--- config.mk ---
export PLATFORM = ihp-sg13g2
export DESIGN_NAME = event_detector_multi_flat
export DESIGN_NICKNAME = d
export VERILOG_FILES = /design/src/rtl/event_det_pkg.sv /design/src/rtl/event_detector_multi_if.sv /design/src/rtl/event_det_channel.sv /design/src/rtl/event_detector_multi.sv /design/src/flat_wrapper.sv
export SDC_FILE = /design/constraint.sdc
export NUM_CORES = 1
export LEC_CHECK = 0
export BUFFER_PORTS_ARGS = -buffer_cell sg13g2_buf_2
export CORE_MARGIN = 20
export CORE_UTILIZATION = 33
export CTS_CLUSTER_SIZE = 7
export DETAILED_ROUTE_END_ITERATION = 6
export GPL_ROUTABILITY_DRIVEN = 1
export GPL_TIMING_DRIVEN = 0
export PLACE_DENSITY = 0.59
export SLEW_MARGIN = 30
export SYNTH_ARGS = -nofsm -noshare
export SYNTH_HDL_FRONTEND = slang
export SYNTH_SLANG_ARGS = --single-unit
--- constraint.sdc ---
create_clock -name clk -period 1.7 [get_ports clk]
set_input_delay 0.425 -clock clk [delete_from_list [all_inputs] [get_ports clk]]
set_output_delay 0.425 -clock clk [all_outputs]
set_load 0.01 [all_outputs]
--- src/rtl/event_det_pkg.sv ---
// event_det_pkg: edge-detector mode encodings and the mode qualification helper
package event_det_pkg;
  localparam logic [1:0] MODE_OFF  = 2'b00;
  localparam logic [1:0] MODE_RISE = 2'b01;
  localparam logic [1:0] MODE_FALL = 2'b10;
  localparam logic [1:0] MODE_BOTH = 2'b11;
  function automatic logic mode_hit(input logic [1:0] mode, input logic rise);
    return (mode != MODE_OFF) &&
           (rise ? (mode == MODE_RISE || mode == MODE_BOTH)
                 : (mode == MODE_FALL || mode == MODE_BOTH));
  endfunction
endpackage

--- src/rtl/event_detector_multi_if.sv ---
// event_detector_multi_if: pin-side inputs and register-side outputs of the event detector
interface event_detector_multi_if #(
  parameter int N_CH  = 4,
  parameter int CNT_W = 8
);
  logic [N_CH-1:0]       i_Data;
  logic [2*N_CH-1:0]     i_Mode;
  logic [N_CH-1:0]       i_Clear;
  logic [N_CH-1:0]       o_Event;
  logic [N_CH-1:0]       o_Pending;
  logic [N_CH*CNT_W-1:0] o_Count;
  logic                  o_Irq;
  modport master (output i_Data, i_Mode, i_Clear, input o_Event, o_Pending, o_Count, o_Irq);
  modport slave  (input i_Data, i_Mode, i_Clear, output o_Event, o_Pending, o_Count, o_Irq);
endinterface

--- src/rtl/event_det_channel.sv ---
// event_det_channel: synchroniser, glitch filter, mode-qualified edge detect, pending flag and saturating count
module event_det_channel
  import event_det_pkg::*;
#(
  parameter int SYNC_STAGES = 2,
  parameter int FILT_LEN    = 3,
  parameter int CNT_W       = 8
) (
  input  logic             clk,
  input  logic             reset,
  input  logic             data_i,
  input  logic [1:0]       mode_i,
  input  logic             clear_i,
  output logic             event_o,
  output logic             pending_o,
  output logic [CNT_W-1:0] count_o
);
  localparam int MW = $clog2(FILT_LEN + 1);
  localparam logic [MW-1:0] M_LAST = MW'(FILT_LEN - 1);
  logic [SYNC_STAGES-1:0] sync_q, sync_d;
  logic [MW-1:0]          m_q, m_d;
  logic [CNT_W-1:0]       cnt_q, cnt_d, base;
  logic                   f_q, f_d, ev_q, ev_d, pend_q, pend_d, s, flip;
  // clear acts before the increment so a coinciding event leaves count at 1
  always_comb begin
    s      = sync_q[SYNC_STAGES-1];
    sync_d = {sync_q[SYNC_STAGES-2:0], data_i};
    flip   = (s != f_q) && (m_q == M_LAST);
    f_d    = flip ? s : f_q;
    m_d    = (s == f_q || flip) ? '0 : m_q + MW'(1);
    ev_d   = flip && mode_hit(mode_i, s);
    base   = clear_i ? '0 : cnt_q;
    cnt_d  = (ev_d && base != '1) ? base + CNT_W'(1) : base;
    pend_d = ev_d || (pend_q && !clear_i);
  end
  always_ff @(posedge clk) begin
    if (reset) begin
      sync_q <= '0;
      m_q    <= '0;
      cnt_q  <= '0;
      f_q    <= 1'b0;
      ev_q   <= 1'b0;
      pend_q <= 1'b0;
    end else begin
      sync_q <= sync_d;
      m_q    <= m_d;
      cnt_q  <= cnt_d;
      f_q    <= f_d;
      ev_q   <= ev_d;
      pend_q <= pend_d;
    end
  end
  assign event_o   = ev_q;
  assign pending_o = pend_q;
  assign count_o   = cnt_q;
endmodule

--- src/rtl/event_detector_multi.sv ---
// event_detector_multi: N_CH independent filtered edge detectors with a registered combined interrupt
module event_detector_multi
  import event_det_pkg::*;
#(
  parameter int N_CH        = 4,
  parameter int SYNC_STAGES = 2,
  parameter int FILT_LEN    = 3,
  parameter int CNT_W       = 8
) (
  input logic                   clk,
  input logic                   reset,
  event_detector_multi_if.slave bus
);
  logic [N_CH-1:0]       ev_w, pend_w;
  logic [N_CH*CNT_W-1:0] cnt_w;
  logic                  irq_q, irq_d;
  for (genvar c = 0; c < N_CH; c++) begin : g_ch
    event_det_channel #(
      .SYNC_STAGES(SYNC_STAGES),
      .FILT_LEN   (FILT_LEN),
      .CNT_W      (CNT_W)
    ) u_ch (
      .clk      (clk),
      .reset    (reset),
      .data_i   (bus.i_Data[c]),
      .mode_i   (bus.i_Mode[2*c +: 2]),
      .clear_i  (bus.i_Clear[c]),
      .event_o  (ev_w[c]),
      .pending_o(pend_w[c]),
      .count_o  (cnt_w[c*CNT_W +: CNT_W])
    );
  end
  always_comb irq_d = |pend_w;
  always_ff @(posedge clk) begin
    if (reset) irq_q <= 1'b0;
    else irq_q <= irq_d;
  end
  assign bus.o_Event   = ev_w;
  assign bus.o_Pending = pend_w;
  assign bus.o_Count   = cnt_w;
  assign bus.o_Irq     = irq_q;
endmodule

--- src/flat_wrapper.sv ---
// flat-port wrapper written by rule: the top's interface ports become plain ports
module event_detector_multi_flat import event_det_pkg::*;
#(
  parameter int N_CH        = 4,
  parameter int SYNC_STAGES = 2,
  parameter int FILT_LEN    = 3,
  parameter int CNT_W       = 8
)
  (clk, reset, bus_i_Data, bus_i_Mode, bus_i_Clear, bus_o_Event, bus_o_Pending, bus_o_Count, bus_o_Irq);
  event_detector_multi_if #(.N_CH(N_CH), .CNT_W(CNT_W)) bus_i ();
  input logic clk;
  input logic reset;
  input wire logic [$bits(bus_i.i_Data)-1:0] bus_i_Data;
  input wire logic [$bits(bus_i.i_Mode)-1:0] bus_i_Mode;
  input wire logic [$bits(bus_i.i_Clear)-1:0] bus_i_Clear;
  output wire logic [$bits(bus_i.o_Event)-1:0] bus_o_Event;
  output wire logic [$bits(bus_i.o_Pending)-1:0] bus_o_Pending;
  output wire logic [$bits(bus_i.o_Count)-1:0] bus_o_Count;
  output wire logic [$bits(bus_i.o_Irq)-1:0] bus_o_Irq;
  assign bus_i.i_Data = bus_i_Data;
  assign bus_i.i_Mode = bus_i_Mode;
  assign bus_i.i_Clear = bus_i_Clear;
  assign bus_o_Event = bus_i.o_Event;
  assign bus_o_Pending = bus_i.o_Pending;
  assign bus_o_Count = bus_i.o_Count;
  assign bus_o_Irq = bus_i.o_Irq;
  event_detector_multi #(.N_CH(N_CH), .SYNC_STAGES(SYNC_STAGES), .FILT_LEN(FILT_LEN), .CNT_W(CNT_W)) u_core (.clk(clk), .reset(reset), .bus(bus_i));
endmodule
==> impl_summary.txt, run 1 <==
----------------------------------------------------
[Critical path]
  Required arrival time at the worst endpoint ... 1910 ps
  Worst setup endpoint ... u_core.g_ch[1].u_ch.event_o
  Buffers and inverters on the worst path ... 7
  Worst reg-to-reg path cell count ... 4
  R2R setup slack ... 630 ps
  Family with the most delay on the worst path ... buffers and inverters
  Worst path slowest cell ... sg13g2_buf_1
  Path length in cells of the critical path ... 8
  Biggest cell delay along the critical path ... 220 ps
  Critical path launch point ... reset
  Nature of the critical path endpoint ... register
  Type of the worst setup path ... in2reg
  Arrival time of data at the critical path endpoint ... 1690 ps
  Most prevalent standard cell on the critical path ... sg13g2_buf_1
  Worst R2R End ... u_core.g_ch[1].u_ch.count_o[5]
  Element type at the critical path start ... primary input
  Top fanout value on the critical path ... 8
  Crit-path cells ... buf_2, buf_1, buf_1, buf_2, buf_1, buf_1, buf_1, nor2_1
  Launch instance of the worst register-to-register path ... u_core.g_ch[1].u_ch.f_q

[Timing]
  Fin worst setup slack ... 215 ps
  Endpoints failing setup ... 0
  Worst max-slew margin expressed relative to the limit ... 91.4%
  Ratio of final minimum period to clock period ... 87.3%
  Max-fanout violation count ... 1
  Final Slew Violations ... 0
  Maximum achievable frequency ... 0.674 GHz
  Worst-case clock skew ... 1.42 ps
  Worst Max-Slew Pin Slew ... 217 ps
  RSZ-0062 raised after global routing ... false
  Final period demand of the worst path ... 1480 ps
  Setup TNS after final layout ... 0 ps
  Final Hold Vio Count ... 0

[Floorplan]
  I/O pin total ... 59
  Width of the chip ... 169 um
  Tapcells ... 0
  Vertical die dimension ... 169 um
  Area of the die ... 0.0285 mm^2
  Number of placement rows ... 33
  Floorplan core area ... 0.0160 mm^2
  Initial standard-cell utilization of the core ... 34.2%

[Logic synthesis]
  Sequential cell area fraction in the yosys report ... 54.6%
  Synth area leaders ... sg13g2_dfrbpq_1 (55%), sg13g2_a21oi_1 (5.0%), sg13g2_mux2_1 (4.6%)
  Area share of the largest cell type after synthesis ... 54.6%
  Count of unique library cells instantiated by Yosys ... 28
  Number of warnings printed during yosys synthesis ... 1
  Total standard cell area after synthesis ... 0.00547 mm^2
  Dominant cell type by area after synthesis ... sg13g2_dfrbpq_1
  Flip-flop and latch count after synthesis ... 61
  Cell count after synthesis ... 313
  Avg Synthesized Cell Area ... 17.5 um^2

[GRT]
  Global-route wire length before repair ... 15800 um
  Global route overflow ... 0
  Global Route Usage Sum ... 5.03%
  Number of antenna violations at the first check in global routing ... 0
  Via count of the first global-routing pass ... 2432
  Maximum number of pins on one net before global-route repair ... 17

[Clock tree]
  H-tree levels ... 4
  Number of hold buffers added after cts ... 0
  # resized after CTS ... 0
  Clock transition at path regs ... 30 ps
  Clock root buffer ... sg13g2_buf_4
  Number of buffers between clock root and the deepest sink ... 2
  Clock latency on the worst-skew pair ... 330 ps
  CTS sink count ... 61
  Post-CTS Setup Bufs ... 0
  Clock tree from TritonCTS ... done
  TritonCTS Buffers ... 17

[Pwr]
  Leakage power ... 591 nW
  Areal power density over the cells ... 458 mW/mm^2
  Maximum vdd ir drop ... 0.00305 V

[Place]
  Global placer's final weighted congestion ... 0.498
  Number of input and output port buffers inserted ... 58
  Worst setup slack before clock tree synthesis ... -205 ps
  Dpl cell area ... 0.00646 mm^2
  Total instance count after detailed placement ... 435
  Estimated wirelength of the detail-placed design ... 7750 um

[Drt]
  WL final ... 9800 um
  Number of design rule violations left after detail routing ... 0
  Remaining antenna violation count after routing ... 0
  Detailed-route vias per instance ... 5.22
  Drt initial violations ... 86
  DR WL/cell ... 21.5 um
  Via count ... 2377
  Initial DRT Pass Iterations ... 4

[Final layout]
  Share of layout cells above drive strength 1 ... 18.0%
  Commonest cells after routing, fill and taps aside ... sg13g2_buf_2 (61), sg13g2_dfrbpq_1 (61), sg13g2_tiehi (61), sg13g2_nor2_1 (30), sg13g2_a21oi_1 (30)
  Layout overhead on the synthesized area ... 25.6%
  Share of the core filled with cells in the final layout ... 43.0%
  Final design instance area without fill ... 0.00687 mm^2
  Post-layout net count ... 472
  Diode insertion count for antenna repair ... 0
  Finished Layout Cells ... 455

[Run]
  Max-cap viol count ... 0

[Outcome]
  Run status ... complete, but fails checks
  Violations in the final reports ... max-fanout violations

[Hold path]
  Class of the tightest hold or removal check ... in2reg

----------------------------------------------------
[worst min-delay path by stage]
stage	startpoint	end	slack, ps	depth (start not counted)
2_1_floorplan	u_core.g_ch[0].u_ch.m_q[0]	u_core.g_ch[0].u_ch.m_q[0]	240	1
3_3_place_gp	u_core.g_ch[3].u_ch.sync_q[0]	u_core.g_ch[3].u_ch.sync_q[1]	250	1
3_5_place_dp	u_core.g_ch[2].u_ch.sync_q[0]	u_core.g_ch[2].u_ch.sync_q[1]	250	1
4_1_cts	bus_i_Data[3]	u_core.g_ch[3].u_ch.sync_q[0]	230	2
5_1_grt	bus_i_Data[1]	u_core.g_ch[1].u_ch.sync_q[0]	210	2
6_report	bus_i_Data[3]	u_core.g_ch[3].u_ch.sync_q[0]	240	2
[state kept, by name (all words and copies together), names as in the netlist]
name	flops
u_core.g_ch.u_ch.pending_o	4
u_core.g_ch.u_ch.event_o	4
u_core.g_ch.u_ch.f_q	4
u_core.g_ch.u_ch.count_o	32
u_core.g_ch.u_ch.m_q	8
u_core.g_ch.u_ch.sync_q	8
u_core.bus.o_Irq	1
[Yosys cell counts]
cell type	number
sg13g2_a21o_1	10
sg13g2_a21oi_1	30
sg13g2_a221oi_1	1
sg13g2_and2_1	19
sg13g2_and3_1	2
sg13g2_and4_1	2
sg13g2_buf_1	13
sg13g2_buf_2	3
sg13g2_dfrbpq_1	61
sg13g2_inv_1	11
sg13g2_mux2_1	14
sg13g2_mux2_2	1
sg13g2_nand2_1	10
sg13g2_nand2b_1	11
sg13g2_nand3_1	5
sg13g2_nand3b_1	15
sg13g2_nand4_1	4
sg13g2_nor2_1	30
sg13g2_nor2b_1	18
sg13g2_nor3_1	21
sg13g2_nor3_2	1
sg13g2_nor4_1	5
sg13g2_nor4_2	2
sg13g2_o21ai_1	12
sg13g2_or2_1	3
sg13g2_or3_1	4
sg13g2_tiehi	1
sg13g2_xnor2_1	4
[power by group]
part	internal [mW]	switching (mW)
registers	1.95	0.00403
logic	0.0305	0.0478
clock network	0.713	0.397
[metal layers]
| metal | routed length (um) | global-route usage [%] |
|---|---|---|
| Metal4 | 92 | 0 |
| Metal5 | 0 | 0 |
| Metal3 | 4300 | 7.87 |
| Metal2 | 5420 | 12.9 |
[cells by family after synthesis]
group | Yosys count | synth area share [%]
muxes | 15 | 5.00
DFF | 61 | 54.6
buffers and inverters | 27 | 3.31
AOI/OAI and AO/OA | 53 | 9.55
and+or+nand+nor | 152 | 26.4
xor gates and xnor gates | 4 | 1.06
other | 1 | 0.133
[layout make-up]
| type | instances | area [um^2] |
|---|---|---|
| sequential | 61 | 2990 |
| inverter | 11 | 59.9 |
| tie | 61 | 443 |
| clock inverter | 3 | 16.3 |
| buffer | 16 | 122 |
| fill | 1013 | 9110 |
| timing repair buffer | 62 | 555 |
| clock buffer | 17 | 392 |
| multi-input combinational | 224 | 2300 |
[metrics by stage]
stage / hold WS [ps] / power [mW]
after floorplan: 244 / 2.02
after global placement: 248 / 2.05
after detailed placement: 249 / 2.05
after CTS: 231 / 3.18
after global routing: 208 / 3.26
final: 244 / 3.15
[worst reg2reg max path, stage delays in order, from the launching register on]
cell and delay, ps:
sg13g2_dfrbpq_1 200, sg13g2_nand3b_1 170, sg13g2_a21o_1 180, sg13g2_nor4_1 200, sg13g2_mux2_1 200
No activity file was read; power rests on OpenSTA's default activity.
==> run 2, diff against run 1 <==
--- a/config.mk
+++ b/config.mk
@@ -16,4 +16,5 @@
 export SLEW_MARGIN = 30
 export SYNTH_ARGS = -nofsm -noshare
 export SYNTH_HDL_FRONTEND = slang
+export SYNTH_HIERARCHICAL = 1
 export SYNTH_SLANG_ARGS = --single-unit
==> run 2 against run 1 <==
Net effect:
- the flow still finishes with violations (max-fanout violations)
- critical path depth is 7 lower
- final area is 2.4% higher
- via count is 11% higher
- first-iteration DRC count is 69% higher
- sequential share of layout area is 1.0 points lower
- clock skew is 1.7 ps higher
- clock-buffer cell count stayed put
- total power is 0.49% higher
- sequential power hardly changed
- hold slack better by 1.4 ps
==> impl_summary.txt, run 2 <==
----------------------------------------------------
[Place]
  Dpl cell area ... 0.00663 mm^2 (was 0.00646 mm^2)
  Number of input and output port buffers inserted ... 58 (unchanged)
  Estimated wirelength of the detail-placed design ... 8210 um (was 7750 um)
  Worst setup slack before clock tree synthesis ... 250 ps (was -205 ps)
  Total instance count after detailed placement ... 456 (was 435)
  Global placer's final weighted congestion ... 0.495 (was 0.498)

[Floorplan]
  I/O pin total ... 59 (unchanged)
  Initial standard-cell utilization of the core ... 34.7% (was 34.2%)
  Vertical die dimension ... 171 um (was 169 um)
  Floorplan core area ... 0.0163 mm^2 (was 0.0160 mm^2)
  Width of the chip ... 171 um (was 169 um)
  Area of the die ... 0.0292 mm^2 (was 0.0285 mm^2)
  Number of placement rows ... 33 (unchanged)
  Tapcells ... 0 (unchanged)

[Pwr]
  Leakage power ... 604 nW (was 591 nW)
  Pwr Total ... 3.16 mW (was 3.15 mW)
  Areal power density over the cells ... 449 mW/mm^2 (was 458 mW/mm^2)
  Maximum vdd ir drop ... 0.00455 V (was 0.00305 V)

[Logic synthesis]
  Count of unique library cells instantiated by Yosys ... 24 (was 28)
  Most common cell in the netlist ... sg13g2_dfrbpq_1 (unchanged)
  Area share of the largest cell type after synthesis ... 52.9% (was 54.6%)
  Avg Synthesized Cell Area ... 16.8 um^2 (was 17.5 um^2)
  Dominant cell type by area after synthesis ... sg13g2_dfrbpq_1 (unchanged)
  Flip-flop and latch count after synthesis ... 61 (unchanged)
  Sequential cell area fraction in the yosys report ... 52.9% (was 54.6%)
  Most instantiated flip-flop cell in the synthesis netlist ... sg13g2_dfrbpq_1 (unchanged)
  Cell count after synthesis ... 336 (was 313)
  Synth area leaders ... sg13g2_dfrbpq_1 (53%), sg13g2_a21oi_1 (6.4%), sg13g2_nand3b_1 (4.5%) (was sg13g2_dfrbpq_1 (55%), sg13g2_a21oi_1 (5.0%), sg13g2_mux2_1 (4.6%))
  Total standard cell area after synthesis ... 0.00565 mm^2 (was 0.00547 mm^2)
  Leading post-synthesis cells by instance count ... sg13g2_dfrbpq_1 (61), sg13g2_a21oi_1 (40), sg13g2_nor2_1 (25) (was sg13g2_dfrbpq_1 (61), sg13g2_a21oi_1 (30), sg13g2_nor2_1 (30))
  Number of warnings printed during yosys synthesis ... 8 (was 1)

[Timing]
  Endpoints failing setup ... 0 (unchanged)
  Worst-case clock skew ... 3.08 ps (was 1.42 ps)
  Worst Max-Slew Pin Slew ... 249 ps (was 217 ps)
  Ratio of final minimum period to clock period ... 65.9% (was 87.3%)
  Maximum achievable frequency ... 0.893 GHz (was 0.674 GHz)
  RSZ-0062 raised after global routing ... false (unchanged)
  Final period demand of the worst path ... 1120 ps (was 1480 ps)
  Worst max-slew margin expressed relative to the limit ... 90.1% (was 91.4%)
  Final Hold Vio Count ... 0 (unchanged)
  Fin worst setup slack ... 580 ps (was 215 ps)
  Setup TNS after final layout ... 0 ps (unchanged)
  Final Slew Violations ... 0 (unchanged)
  Max-fanout violation count ... 1 (unchanged)

[Drt]
  Number of design rule violations left after detail routing ... 0 (unchanged)
  DR WL/cell ... 22.0 um (was 21.5 um)
  Metal2 routed wirelength after detailed routing ... 5560 um (was 5420 um)
  Detailed-route vias per instance ... 5.54 (was 5.22)
  Remaining antenna violation count after routing ... 0 (unchanged)
  Drt initial violations ... 145 (was 86)
  WL final ... 10500 um (was 9800 um)
  Top metal layer carrying routed signals ... Metal4 (unchanged)
  Via count ... 2638 (was 2377)
  Initial DRT Pass Iterations ... 4 (unchanged)
  Metal4 WL post-DR ... 168 um (was 92 um)
  Sum of Metal3 wire segment lengths after detailed routing ... 4750 um (was 4300 um)

[Critical path]
  Arrival time of data at the critical path endpoint ... 700 ps (was 1690 ps)
  Buffers and inverters on the worst path ... 1 (was 7)
  Biggest cell delay along the critical path ... 240 ps (was 220 ps)
  Top fanout value on the critical path ... 7 (was 8)
  Worst path slowest cell ... sg13g2_dfrbpq_1 (was sg13g2_buf_1)
  Nature of the critical path endpoint ... output port (was register)
  Type of the worst setup path ... reg2out (was in2reg)
  Crit-path cells ... buf_2 (was buf_2, buf_1, buf_1, buf_2, buf_1, buf_1, buf_1, nor2_1)
  Element type at the critical path start ... register (was primary input)
  Required arrival time at the worst endpoint ... 1270 ps (was 1910 ps)
  Family with the most delay on the worst path ... flip-flops (was buffers and inverters)

[Clock tree]
  TritonCTS Buffers ... 17 (unchanged)
  # resized after CTS ... 0 (unchanged)
  Clock root buffer ... sg13g2_buf_4 (unchanged)
  Clock latency on the worst-skew pair ... 330 ps (about the same)
  Number of buffers between clock root and the deepest sink ... 2 (unchanged)
  Clock tree from TritonCTS ... done (unchanged)
  Post-CTS Setup Bufs ... 0 (unchanged)
  Number of hold buffers added after cts ... 0 (unchanged)
  CTS sink count ... 61 (unchanged)
  Clock transition at path regs ... 30 ps (about the same)
  H-tree levels ... 4 (unchanged)

[Final layout]
  Commonest cells after routing, fill and taps aside ... sg13g2_dfrbpq_1 (61), sg13g2_tiehi (61), sg13g2_buf_2 (58), sg13g2_a21oi_1 (40), sg13g2_inv_1 (27) (was sg13g2_buf_2 (61), sg13g2_dfrbpq_1 (61), sg13g2_tiehi (61), sg13g2_nor2_1 (30), sg13g2_a21oi_1 (30))
  Finished Layout Cells ... 476 (was 455)
  Fill cell total of the finished layout ... 1016 (was 1013)
  Post-layout net count ... 493 (was 472)
  Diode insertion count for antenna repair ... 0 (unchanged)
  Final design instance area without fill ... 0.00704 mm^2 (was 0.00687 mm^2)
  Layout overhead on the synthesized area ... 24.5% (was 25.6%)
  Share of layout cells above drive strength 1 ... 18.5% (was 18.0%)
  Max reg flops ... 32 (unchanged)

[Run]
  Max-cap viol count ... 0 (unchanged)

[Hold path]
  Class of the tightest hold or removal check ... in2reg (unchanged)

[GRT]
  Maximum number of pins on one net before global-route repair ... 17 (unchanged)
  Global route overflow ... 0 (unchanged)
  Global-route wire length before repair ... 16700 um (was 15800 um)
  Number of antenna violations at the first check in global routing ... 0 (unchanged)
  Via count of the first global-routing pass ... 2672 (was 2432)
  Global Route Usage Sum ... 5.14% (was 5.03%)

[Outcome]
  Run status ... complete, but fails checks (unchanged)
  Violations in the final reports ... max-fanout violations (unchanged)

----------------------------------------------------
## run 2: cell count changes after synthesis, sizes merged, moves of 5 or more
cell,change
a21oi,+14
inv,+13
buf,-12
nand2,+10
nor4,+10
and2,-7
mux2,-7
nand3,+7
nand3b,+5
nor2,-5
## run 2: per-stage QoR
step / utilization, % / hold slack [ps]
finish: 43.2 / 246
global route: 43.2 / 214
CTS: 43.2 / 230
detailed placement: 40.7 / 250
global placement: 40.4 / 248
floorplan: - / 246
## run 2: path summary, 6_finish.rpt
path / from / end / slack (ps) / cells past startpoint
worst max-delay path: u_core/g_ch[0].u_ch/count_o[1] / bus_o_Count[1] / 580 / 1
worst min register to register: u_core/g_ch[2].u_ch/sync_q[0] / u_core/g_ch[2].u_ch/sync_q[1] / 260 / 1
worst max register to register: u_core/g_ch[1].u_ch/sync_q[1] / u_core/g_ch[1].u_ch/count_o[4] / 630 / 4
worst min-delay path: bus_i_Data[3] / u_core/g_ch[3].u_ch/sync_q[0] / 250 / 2
## run 2: power breakdown
group | internal [mW] | switching [mW]
Clock | 0.713 | 0.416
Sequential | 1.95 | 0.00426
Combinational | 0.0284 | 0.0465
## run 2: kinds of logic (layout without fill, tap and decap cells)
logic type      Yosys count  in the layout  synth area share [%]
mux                       8              8                  2.57
flops                    61             61                  52.9
simple gates            162            162                  28.0
compound gates           68             68                  12.1
other cells               5             61                 0.642
xor+xnor                  4              4                  1.03
buf+inv                  28            112                  2.83
## run 2: cell type report
cell class / instances / area (um^2) / share of cell area (%)
Clock inverter: 3 / 16.3 / 0.232
Multi-Input combinational cell: 242 / 2470 / 35.1
Tie cell: 61 / 443 / 6.29
Inverter: 24 / 131 / 1.86
Timing Repair Buffer: 64 / 570 / 8.10
Clock buffer: 17 / 392 / 5.57
Sequential cell: 61 / 2990 / 42.5
Buffer: 4 / 29.0 / 0.413
## run 2: metal layers
layer,track usage (%),vias to the layer above
Metal4,0,0
Metal2,13.0,1154
Metal3,8.11,42
Metal5,0,-
Metal1,-,1442
==> run 3, diff against run 2 <==
--- a/config.mk
+++ b/config.mk
@@ -5,6 +5,7 @@
 export SDC_FILE = /design/constraint.sdc
 export NUM_CORES = 1
 export LEC_CHECK = 0
+export ABC_AREA = 1
 export BUFFER_PORTS_ARGS = -buffer_cell sg13g2_buf_2
 export CORE_MARGIN = 20
 export CORE_UTILIZATION = 33
@@ -12,7 +13,7 @@
 export DETAILED_ROUTE_END_ITERATION = 6
 export GPL_ROUTABILITY_DRIVEN = 1
 export GPL_TIMING_DRIVEN = 0
-export PLACE_DENSITY = 0.59
+export PLACE_DENSITY = 0.6
 export SLEW_MARGIN = 30
 export SYNTH_ARGS = -nofsm -noshare
 export SYNTH_HDL_FRONTEND = slang
==> constraint.sdc (replaced) <==
create_clock -name clk -period 1.05 [get_ports clk]
set_input_delay 0.2625 -clock clk [delete_from_list [all_inputs] [get_ports clk]]
set_output_delay 0.2625 -clock clk [all_outputs]
set_load 0.01 [all_outputs]
==> run 3 against run 2 <==
Net effect:
- the flow finishes with violations (max-fanout violations, negative setup slack)
- global-route usage shrank 0.12 points
- sequential power increased by 62%
- clock power increased by 60%
- non-clock buffer count up 49
- clock skew increased by 2.2 ps
- first-iteration DRC count down 51%
- combinational power increased by 77%
- final area grew 3.8%
- die area is 6.1% lower
- total power increased by 62%
- worst setup slack got worse by 650 ps
- clock-buffer cell count is the same
- largest power group unchanged
==> impl_summary.txt, run 3 <==
----------------------------------------------------
[Outcome]
  Run status ... complete, but fails checks (unchanged)
  Violations in the final reports ... max-fanout violations, negative setup slack (was max-fanout violations)

[Timing]
  Final Hold Vio Count ... 0 (unchanged)
  Max-fanout violation count ... 1 (unchanged)
  RSZ-0062 raised after global routing ... true (was false)
  Maximum achievable frequency ... 0.895 GHz
  Worst-case clock skew ... 5.25 ps (was 3.08 ps)
  Final Slew Violations ... 0 (unchanged)
  Final period demand of the worst path ... 1120 ps
  Final Hold Slack ... 79.1 ps (was 246 ps)
  Ratio of final minimum period to clock period ... 106%
  Worst max-slew margin expressed relative to the limit ... 91.4% (was 90.1%)
  Setup TNS after final layout ... -633 ps (was 0 ps)
  Fin worst setup slack ... -67.7 ps (was 580 ps)
  Worst Max-Slew Pin Slew ... 215 ps (was 249 ps)
  Endpoints failing setup ... 19 (was 0)

[Drt]
  Initial DRT Pass Iterations ... 4 (unchanged)
  DR WL/cell ... 18.9 um (was 22.0 um)
  Remaining antenna violation count after routing ... 0 (unchanged)
  Number of design rule violations left after detail routing ... 0 (unchanged)
  Detailed-route vias per instance ... 4.82 (was 5.54)
  Via count ... 2515 (was 2638)
  Drt initial violations ... 71 (was 145)
  Sum of Metal3 wire segment lengths after detailed routing ... 4000 um (was 4750 um)
  Metal4 WL post-DR ... 130 um (was 168 um)
  Metal2 routed wirelength after detailed routing ... 5720 um (was 5560 um)
  WL final ... 9860 um (was 10500 um)

[GRT]
  Maximum number of pins on one net before global-route repair ... 17 (unchanged)
  Metal4 usage ... 0% (unchanged)
  Global-route track usage on Metal2 ... 12.9% (was 13.0%)
  Global route overflow ... 0 (unchanged)
  Global Route Usage Sum ... 5.02% (was 5.14%)
  Metal3 routing resource usage after global routing ... 7.74% (was 8.11%)
  Number of antenna violations at the first check in global routing ... 0 (unchanged)
  Global-route wire length before repair ... 15400 um (was 16700 um)
  Via count of the first global-routing pass ... 2532 (was 2672)
  Global routing's busiest layer ... Metal2 (unchanged)

[Place]
  Total instance count after detailed placement ... 456 (unchanged)
  Number of input and output port buffers inserted ... 58 (unchanged)
  Worst setup slack before clock tree synthesis ... -343 ps (was 250 ps)
  Estimated wirelength of the detail-placed design ... 7110 um (was 8210 um)
  Global placer's final weighted congestion ... 0.493 (was 0.495)

[Logic synthesis]
  Area share of the largest cell type after synthesis ... 57.4% (was 52.9%)
  Avg Synthesized Cell Area ... 15.6 um^2 (was 16.8 um^2)
  Count of unique library cells instantiated by Yosys ... 18 (was 24)
  Most common cell in the netlist ... sg13g2_nand2_1 (was sg13g2_dfrbpq_1)
  Cell count after synthesis ... 333 (was 336)
  Leading post-synthesis cells by instance count ... sg13g2_nand2_1 (64), sg13g2_dfrbpq_1 (61), sg13g2_inv_1 (40) (was sg13g2_dfrbpq_1 (61), sg13g2_a21oi_1 (40), sg13g2_nor2_1 (25))
  Number of warnings printed during yosys synthesis ... 8 (unchanged)
  Synth area leaders ... sg13g2_dfrbpq_1 (57%), sg13g2_nand2_1 (8.9%), sg13g2_nor3_1 (5.6%) (was sg13g2_dfrbpq_1 (53%), sg13g2_a21oi_1 (6.4%), sg13g2_nand3b_1 (4.5%))
  Total standard cell area after synthesis ... 0.00520 mm^2 (was 0.00565 mm^2)
  Most instantiated flip-flop cell in the synthesis netlist ... sg13g2_dfrbpq_1 (unchanged)
  Flip-flop and latch count after synthesis ... 61 (unchanged)
  Dominant cell type by area after synthesis ... sg13g2_dfrbpq_1 (unchanged)
  Sequential cell area fraction in the yosys report ... 57.4% (was 52.9%)

[Floorplan]
  Tapcells ... 0 (unchanged)
  Area of the die ... 0.0274 mm^2 (was 0.0292 mm^2)
  Number of placement rows ... 32 (was 33)
  Width of the chip ... 166 um (was 171 um)
  Initial standard-cell utilization of the core ... 34.3% (was 34.7%)
  Vertical die dimension ... 166 um (was 171 um)
  Floorplan core area ... 0.0152 mm^2 (was 0.0163 mm^2)
  I/O pin total ... 59 (unchanged)

[Final layout]
  Max reg flops ... 32 (unchanged)
  Sequential cell area ... 0.00301 mm^2 (was 0.00299 mm^2)
  Fill cell total of the finished layout ... 931 (was 1016)
  Commonest cells after routing, fill and taps aside ... sg13g2_buf_2 (69), sg13g2_tiehi (61), sg13g2_nand2_1 (54), sg13g2_dfrbpq_1 (50), sg13g2_buf_1 (44) (was sg13g2_dfrbpq_1 (61), sg13g2_tiehi (61), sg13g2_buf_2 (58), sg13g2_a21oi_1 (40), sg13g2_inv_1 (27))
  Finished Layout Cells ... 522 (was 476)
  Footprint of the multi-input gates ... 0.00218 mm^2 (was 0.00247 mm^2)
  Most frequent standard cell in the layout excluding fill and tap cells ... sg13g2_buf_2
  Layout overhead on the synthesized area ... 40.4% (was 24.5%)
  Post-layout net count ... 539 (was 493)
  Share of layout cells above drive strength 1 ... 34.9% (was 18.5%)
  Diode insertion count for antenna repair ... 0 (unchanged)

[Critical path]
  R2R setup slack ... -70 ps (was 630 ps)
  Critical path launch point ... u_core/g_ch[2].u_ch/sync_q[1] (was u_core/g_ch[0].u_ch/count_o[1])
  Arrival time of data at the critical path endpoint ... 1310 ps (was 700 ps)
  Top fanout value on the critical path ... 3 (was 7)
  Required arrival time at the worst endpoint ... 1250 ps (was 1270 ps)
  Type of the worst setup path ... reg2reg (was reg2out)
  Launch instance of the worst register-to-register path ... u_core/g_ch[2].u_ch/sync_q[1] (was u_core/g_ch[1].u_ch/sync_q[1])
  Nature of the critical path endpoint ... register (was output port)
  Element type at the critical path start ... register (unchanged)

[Clock tree]
  Number of buffers between clock root and the deepest sink ... 2 (unchanged)
  Clock tree from TritonCTS ... done (unchanged)
  TritonCTS Buffers ... 17 (unchanged)
  Clock latency on the worst-skew pair ... 330 ps (about the same)
  H-tree levels ... 4 (unchanged)
  Clock transition at path regs ... 30 ps (about the same)
  Clock root buffer ... sg13g2_buf_4 (unchanged)
  Number of hold buffers added after cts ... 0 (unchanged)
  CTS sink count ... 61 (unchanged)

[Hold path]
  Class of the tightest hold or removal check ... in2reg (unchanged)
  Source of the worst hold timing path ... bus_i_Data[2] (was bus_i_Data[3])

[Pwr]
  Areal power density over the cells ... 701 mW/mm^2 (was 449 mW/mm^2)
  Leakage power ... 519 nW (was 604 nW)
  Pwr Total ... 5.12 mW (was 3.16 mW)
  Maximum vdd ir drop ... 0.00899 V (was 0.00455 V)

[Run]
  Max-cap viol count ... 0 (unchanged)

----------------------------------------------------
==> run 3: cell types whose count changed after synthesis, sizes merged, moves of 12 or more <==
cell / change
inv: +20
and2: -12
nor3: +16
a21o: -12
nor2: +17
nor4: -17
nor2b: +12
a21oi: -19
nand3b: -20
nand2: +44
==> run 3: timing repair <==
item,CTS,global route
cloned,0,0
setup buffers,31,19
pin swaps,26,30
endpoints found under the setup margin,28,34
resized for setup,16,66
==> run 3: kinds of logic after synthesis <==
logic type,after synthesis,share of synthesized area (%)
buffers and inverters,48,5.30
flip-flops,61,57.4
AO/OA/AOI/OAI,29,5.16
XOR/XNOR,4,1.12
other,5,0.698
AND/OR/NAND/NOR,186,30.3
==> run 3: path summary, 6_finish.rpt <==
kind | to | cells after the start
max | u_core/g_ch[2].u_ch/count_o[7] | 6
min reg2reg | u_core/g_ch[2].u_ch/sync_q[1] | 1
min | u_core/g_ch[2].u_ch/sync_q[0] | 2
max reg2reg | u_core/g_ch[2].u_ch/count_o[7] | 6
==> run 3: through the flow <==
| stage | area [um^2] | util (%) |
|---|---|---|
| after CTS | 6920 | 45.6 |
| after floorplan | 5610 | - |
| after global routing | 7300 | 48.2 |
| after detailed placement | 6200 | 40.9 |
| after global placement | 6130 | 40.5 |
| final | 7300 | 48.2 |
==> run 3: report_power, final <==
group | internal [mW] | switching, mW | total, mW
registers | 3.17 | 0.00683 | 3.17
logic | 0.0461 | 0.0871 | 0.133
clock network | 1.15 | 0.657 | 1.81
==> run 3: layer usage <==
| metal | vias up | part of all wire (%) |
|---|---|---|
| Metal5 | - | 0 |
| Metal4 | 0 | 1.3 |
| Metal3 | 35 | 41 |
| Metal2 | 1049 | 58 |
| Metal1 | 1431 | - |
==> run 3: cell type report <==
cell class              instances  area share, %
clock inverters                 3          0.224
clock buffers                  17           5.37
plain buffers                   4          0.397
repair buffers                113           13.3
tie cells                      61           6.06
multi-input cells             219           29.9
inverters                      44           3.58
flip-flops and latches         61           41.2
==> run 3: worst max-delay path, stage by stage (launching register included) <==
cell and delay (ps):
sg13g2_dfrbpq_2 200, sg13g2_xor2_1 130, sg13g2_nand3_1 150, sg13g2_buf_2 120
sg13g2_nor3_2 110, sg13g2_nand4_1 160, sg13g2_a21oi_1 120
